File: src/rtl/alu_pkg.sv
// Shared ALU definitions: flag bit positions, widths and the packed
// FIFO entry layout {flags, result} used downstream of the 8-bit ALU.
package alu_pkg;

   localparam int ALU_DATA_W  = 8;
   localparam int ALU_FLAGS_W = 4;

   // Flag bit positions inside the 4-bit flag vector.
   localparam int FLAG_C = 0;
   localparam int FLAG_Z = 1;
   localparam int FLAG_V = 2;
   localparam int FLAG_N = 3;

   // One stored ALU result: flags in the upper nibble, result below.
   typedef struct packed {
      logic [ALU_FLAGS_W-1:0] flags;
      logic [ALU_DATA_W-1:0]  result;
   } alu_entry_t;

endpackage

File: src/rtl/alu_result_fifo_if.sv
// Handshake bundle around the ALU result FIFO.
// Both sides use valid/ready: a transfer happens on a rising clock edge
// where valid and ready are both high; valid and its data stay stable
// until that edge, and ready never depends combinationally on valid.
// slave  : the FIFO (accepts in_*, presents out_*).
// master : the environment (ALU producer plus consumer).
interface alu_result_fifo_if
   import alu_pkg::*;
#(
   parameter int DATA_W = ALU_DATA_W
);
   logic                   in_valid;
   logic                   in_ready;
   logic [DATA_W-1:0]      in_result;
   logic [ALU_FLAGS_W-1:0] in_flags;
   logic                   out_valid;
   logic                   out_ready;
   logic [DATA_W-1:0]      out_result;
   logic [ALU_FLAGS_W-1:0] out_flags;

   modport slave (
      input  in_valid, in_result, in_flags, out_ready,
      output in_ready, out_valid, out_result, out_flags
   );

   modport master (
      output in_valid, in_result, in_flags, out_ready,
      input  in_ready, out_valid, out_result, out_flags
   );
endinterface

File: src/rtl/alu_sat_counter.sv
// 16-bit event counter that stops at all-ones instead of wrapping.
module alu_sat_counter (
   input  logic        clk,
   input  logic        rst,
   input  logic        en,
   output logic [15:0] value
);

   // Count enabled cycles, holding at 16'hFFFF once reached.
   always_ff @(posedge clk or posedge rst) begin
      if (rst) begin
         value <= '0;
      end else if (en && (value != 16'hFFFF)) begin
         value <= value + 16'd1;
      end
   end

endmodule

File: src/rtl/alu_result_fifo.sv
// Small synchronous FIFO capturing ALU results with their flags, plus a
// sticky register ORing all accepted flags since reset or clear.
// Optional build macro ALU_RESULT_FIFO_STATS_EN adds saturating push and
// stall counters (push_cnt, stall_cnt).
module alu_result_fifo
   import alu_pkg::*;
#(
   parameter int DATA_W = ALU_DATA_W,
   parameter int DEPTH  = 4,
   parameter int CNT_W  = $clog2(DEPTH) + 1
) (
   input  logic                   clk,
   input  logic                   rst,
   alu_result_fifo_if.slave       bus,
   output logic [CNT_W-1:0]       count,
   output logic [ALU_FLAGS_W-1:0] sticky_flags,
   input  logic                   sticky_clr
`ifdef ALU_RESULT_FIFO_STATS_EN
   ,
   output logic [15:0]            push_cnt,
   output logic [15:0]            stall_cnt
`endif
);

   localparam int PTR_W = $clog2(DEPTH);
   localparam int ENT_W = ALU_FLAGS_W + DATA_W;
   localparam logic [CNT_W-1:0] FULL_CNT = CNT_W'(DEPTH);

   logic [ENT_W-1:0] mem [DEPTH];
   logic [PTR_W-1:0] wr_ptr;
   logic [PTR_W-1:0] rd_ptr;
   logic             push;
   logic             pop;
   logic [ENT_W-1:0] head;

   // Ready and valid come only from the registered count, so a full FIFO
   // refuses a push even when the consumer pops in the same cycle.
   always_comb begin
      bus.in_ready  = (count != FULL_CNT);
      bus.out_valid = (count != '0);
      push          = bus.in_valid && bus.in_ready;
      pop           = bus.out_valid && bus.out_ready;
      head          = mem[rd_ptr];
      bus.out_result = '0;
      bus.out_flags  = '0;
      if (bus.out_valid) begin
         bus.out_result = head[DATA_W-1:0];
         bus.out_flags  = head[ENT_W-1:DATA_W];
      end
   end

   // Entry storage; deliberately not reset, only written on push.
   always_ff @(posedge clk) begin
      if (push) begin
         mem[wr_ptr] <= {bus.in_flags, bus.in_result};
      end
   end

   // Pointers wrap naturally since DEPTH is a power of two.
   always_ff @(posedge clk or posedge rst) begin
      if (rst) begin
         wr_ptr <= '0;
         rd_ptr <= '0;
         count  <= '0;
      end else begin
         if (push) wr_ptr <= wr_ptr + 1'b1;
         if (pop)  rd_ptr <= rd_ptr + 1'b1;
         if (push && !pop)      count <= count + 1'b1;
         else if (pop && !push) count <= count - 1'b1;
      end
   end

   // Sticky flags: clear first, then OR in the flags being pushed.
   always_ff @(posedge clk or posedge rst) begin
      if (rst) begin
         sticky_flags <= '0;
      end else begin
         sticky_flags <= (sticky_clr ? '0 : sticky_flags) |
                         (push ? bus.in_flags : '0);
      end
   end

`ifdef ALU_RESULT_FIFO_STATS_EN
   logic stall;
   assign stall = bus.in_valid && !bus.in_ready;

   alu_sat_counter u_push_cnt (
      .clk   (clk),
      .rst   (rst),
      .en    (push),
      .value (push_cnt)
   );

   alu_sat_counter u_stall_cnt (
      .clk   (clk),
      .rst   (rst),
      .en    (stall),
      .value (stall_cnt)
   );
`endif

endmodule

File: src/flat_wrapper.sv
// flat-port wrapper written by rule: the top's interface ports become plain ports
module alu_result_fifo_flat import alu_pkg::*;
#(
   parameter int DATA_W = ALU_DATA_W,
   parameter int DEPTH  = 4,
   parameter int CNT_W  = $clog2(DEPTH) + 1
)
  (clk, rst, count, sticky_flags, sticky_clr, bus_in_valid, bus_in_result, bus_in_flags, bus_out_ready, bus_in_ready, bus_out_valid, bus_out_result, bus_out_flags);
  alu_result_fifo_if #(.DATA_W(DATA_W)) bus_i ();
  input  logic clk;
  input  logic rst;
  output logic [CNT_W-1:0] count;
  output logic [ALU_FLAGS_W-1:0] sticky_flags;
  input  logic sticky_clr;
  input wire logic [$bits(bus_i.in_valid)-1:0] bus_in_valid;
  input wire logic [$bits(bus_i.in_result)-1:0] bus_in_result;
  input wire logic [$bits(bus_i.in_flags)-1:0] bus_in_flags;
  input wire logic [$bits(bus_i.out_ready)-1:0] bus_out_ready;
  output wire logic [$bits(bus_i.in_ready)-1:0] bus_in_ready;
  output wire logic [$bits(bus_i.out_valid)-1:0] bus_out_valid;
  output wire logic [$bits(bus_i.out_result)-1:0] bus_out_result;
  output wire logic [$bits(bus_i.out_flags)-1:0] bus_out_flags;
  assign bus_i.in_valid = bus_in_valid;
  assign bus_i.in_result = bus_in_result;
  assign bus_i.in_flags = bus_in_flags;
  assign bus_i.out_ready = bus_out_ready;
  assign bus_in_ready = bus_i.in_ready;
  assign bus_out_valid = bus_i.out_valid;
  assign bus_out_result = bus_i.out_result;
  assign bus_out_flags = bus_i.out_flags;
  alu_result_fifo #(.DATA_W(DATA_W), .DEPTH(DEPTH), .CNT_W(CNT_W)) u_core (.clk(clk), .rst(rst), .bus(bus_i), .count(count), .sticky_flags(sticky_flags), .sticky_clr(sticky_clr));
endmodule
File: config.mk
export PLATFORM = asap7
export DESIGN_NAME = alu_result_fifo_flat
export DESIGN_NICKNAME = d
export VERILOG_FILES = /design/src/rtl/alu_pkg.sv /design/src/rtl/alu_result_fifo_if.sv /design/src/rtl/alu_sat_counter.sv /design/src/rtl/alu_result_fifo.sv /design/src/flat_wrapper.sv
export SDC_FILE = /design/constraint.sdc
export NUM_CORES = 1
export LEC_CHECK = 0
export BUFFER_PORTS_ARGS = -buffer_cell BUFx2_ASAP7_75t_R
export CORE_MARGIN = 2
export CORE_UTILIZATION = 60
export CORNER = BC
export CTS_CLUSTER_SIZE = 20
export DETAILED_ROUTE_END_ITERATION = 10
export PLACE_DENSITY_LB_ADDON = 0.2
export SLEW_MARGIN = 20
export SYNTH_ARGS = -nofsm -noshare
export SYNTH_HDL_FRONTEND = slang
export SYNTH_SLANG_ARGS = --single-unit
File: constraint.sdc
# times in ps, capacitances in fF
create_clock -name clk -period 580 [get_ports clk]
set_clock_uncertainty 20 [all_clocks]
set_input_delay 116 -clock clk [delete_from_list [all_inputs] [get_ports clk]]
set_output_delay 116 -clock clk [all_outputs]
set_load 1 [all_outputs]
==> results.yml <==
synthesis:
  ys.flop_type: "DFFHQNx1"
  synth_area_um2: 42.82
  async_flop_share_pct: 18.64
  synth_top_cell_by_area: "DFFHQNx1"
  synth_comb_area_leader: "compound AO/OA/AOI/OAI gates"
  yosysSeqAreaShare_pct: 42.42
  syn_inst: 327
  yosys.area_share.simple_pct: 19.85
  syn_area_per_cell_um2: 0.1310
  yosysTopAreaCellShare_pct: 32.69
  synth_seq_cells: 59
  yosysUniqueCellTypes: 32
  synth_xor_area_share_pct: 1.498
  netlist_top_cells_area: "DFFHQNx1, DFFASRHQNx1, OA21x2, NAND2x1, OA211x2"
  synth-adder-area-share_pct: 0
  ys_warn_count: 1
  synth_compound_area_share_pct: 24.75
route:
  dr.pass1.iters: 3
  wirelength_um: 836
  ant_nets: 0
  drcViolationCount: 0
  drt_iter0_markers: 79
  vias: 3016
  wl_per_cell_um: 1.972
  routed_via_density: 7.113
worst_hold_path:
  min_path_type: "flip-flop to flip-flop"
clock_network:
  postCtsSetupBuffers: 0
  post_cts_resized: 0
  cts_max_level: 3
  path_clk_slew_ps: 22
  cts.path.max_buffers: 2
  cts_tree: "done"
  clk_latency_ps: 44
  holdBufCountCts: 0
  cts.sinks: 59
  cts-root-buf: "BUFx2"
  cts_buffers: 9
sta:
  max-slew-margin-rel_pct: 46.70
  rsz0062_at_grt: "false"
  setup-tns-final_ps: 0
  slew_viol_final: 0
  whs_ps: 17.70
  fin_crit_sh_pct: 71.57
  fin_crit_ps: 415.1
  fmax_ghz: 2.409
  tightest_slew_ps: 170.6
  final_hold_viol_count: 0
  setup_violations: 0
die:
  num_rows: 30
  ios: 38
  die_w_um: 12.45
  die_y_um: 12.45
  start_util_pct: 63.16
  die-area_um2: 155.0
  core_area_um2: 67.80
setup_path:
  crit_slowest_cell: "DFFASRHQNx1"
  slowest_delay_ps: 114
  worstPathRequired_ps: 444
  critPathMaxFanout: 28
  crit_chain: "BUFx3 -> NAND2x1 -> OA211x2 -> OA21x2 -> BUFx2"
  cp.arrival_ps: 279
  start_kind: "flip-flop"
  crit_type: "flip-flop to output port"
  worstSetupEndpointType: "output port"
finish:
  drive_gt1_share_pct: 40.66
  area_growth_pct: 9.024
  instances_no_fill: 424
  diodes: 0
  fin_area_um2: 46.69
  final_nets: 376
global_route:
  overflow: 0
  grt_pass1_vias: 2550
  grt_max_degree: 30
  grt.total_usage_pct: 6.599
  grt_first_pass_wirelength_mm: 1.293
pwr:
  leakage_nw: 25.67
  ir_worst_vdd_v: 0.003518
  powerDensity_mw_per_mm2: 18480
placed_design:
  port_buffers: 37
  gp_congestion: 0.5441
  placed_cells: 408
  post-dp-hpwl_um: 561.5
  dpl_cell_area_um2: 45.31
run_status:
  outcome: "complete, no violations"
flow_run:
  max_cap_viol_count: 0
==> synth_stat cells (2+ instances only) <==
cell / number
AO21x2: 18
AND3x1: 3
DFFASRHQNx1: 11
AO31x2: 2
BUFx6f: 3
AO32x1: 4
INVx1: 47
AOI21x1: 2
NAND2x1: 37
OA21x2: 38
BUFx2: 18
NOR2x1: 2
OR4x1: 12
BUFx3: 4
AO21x1: 6
OR3x1: 7
OA211x2: 24
XNOR2x2: 4
DFFHQNx1: 48
INVx2: 2
AND4x1: 24
==> per-stage QoR <==
step | utilization [%] | total power [mW] | setup slack (ps)
after global placement | 66.84 | 0.7655 | 221.7
after floorplan | - | 0.7119 | 298.8
after CTS | 68.86 | 0.8652 | 166.8
after detailed placement | 66.84 | 0.7692 | 219.2
after global routing | 68.86 | 0.8934 | 156.3
final | 68.86 | 0.8625 | 164.9
==> state kept, by name, indices dropped and copies added (netlist names) <==
register	cells
u_core.wr_ptr	2
u_core.count	3
u_core.rd_ptr	2
u_core.sticky_flags	4
u_core.mem	48
==> placed cells by master, fill, tap and decap left out, drive strengths merged <==
cell and count:
AND3 4, DFFASRHQN 11, AND2 1, NAND2 37, AO31 2, NOR2 2
OA31 1, OA21 38, AO21 24, XNOR2 4, OR3 7, AOI21 2
INV 53, TIEHI 11, OR4 12, NAND3 1, DFFHQN 48, OA222 1
OR2 1, OA211 24, BUF 52, AO32 4, AND4 24
==> cells by family after synthesis <==
| logic type | count (synthesis) |
|---|---|
| AO/OA/AOI/OAI | 96 |
| AND/OR/NAND/NOR | 89 |
| buffers and inverters | 78 |
| flip-flops | 59 |
| XOR/XNOR | 4 |
| other | 1 |
==> metal layers <==
metal  GRT usage, %  vias to the layer above  wire length (um)
M4            1.805                       37                78
M6                0                        0                 0
M5            2.869                        0                38
M3            11.85                      188               372
M1                -                     1176                 -
M2            15.82                     1615               345
M7                0                        -                 0
==> layout make-up <==
| class | count | area (um2) |
|---|---|---|
| Clock buffer | 14 | 1.254 |
| Clock inverter | 2 | 0.1166 |
| Fill cell | 372 | 21.11 |
| Inverter | 51 | 2.391 |
| Multi-Input combinational cell | 189 | 19.74 |
| Sequential cell | 59 | 18.17 |
| Tap cell | 60 | 1.750 |
| Tie cell | 11 | 0.4811 |
| Timing Repair Buffer | 38 | 2.785 |
==> worst max-delay path: cells and delay by family, from the launching register on <==
family	cells	cell delay [ps]
flops	1	114
buf+inv	2	61
compound gates	2	44
simple gates	1	8
==> final timing paths <==
path / slack (ps) / cells past startpoint / from / end
min: 18 / 1 / u_core.mem[2][8] / u_core.mem[2][8]
max in group asynchronous: 460 / 2 / rst / u_core.count[0]
min reg2reg: 18 / 1 / u_core.mem[2][8] / u_core.mem[2][8]
max reg2reg: 282 / 3 / u_core.wr_ptr[1] / u_core.mem[1][10]
min in group asynchronous: 64 / 2 / rst / u_core.sticky_flags[0]
max: 165 / 5 / u_core.rd_ptr[0] / bus_out_result[6]
==> power by group <==
| group | switching, mW | leakage (nW) | total (mW) | internal, mW |
|---|---|---|---|---|
| Sequential | 0.0842 | 8.49 | 0.363 | 0.278 |
| Combinational | 0.167 | 16.3 | 0.400 | 0.233 |
| Clock | 0.0545 | 0.935 | 0.100 | 0.0458 |
| Total | 0.305 | 25.7 | 0.863 | 0.557 |
Power figures use the tool's default switching activity.
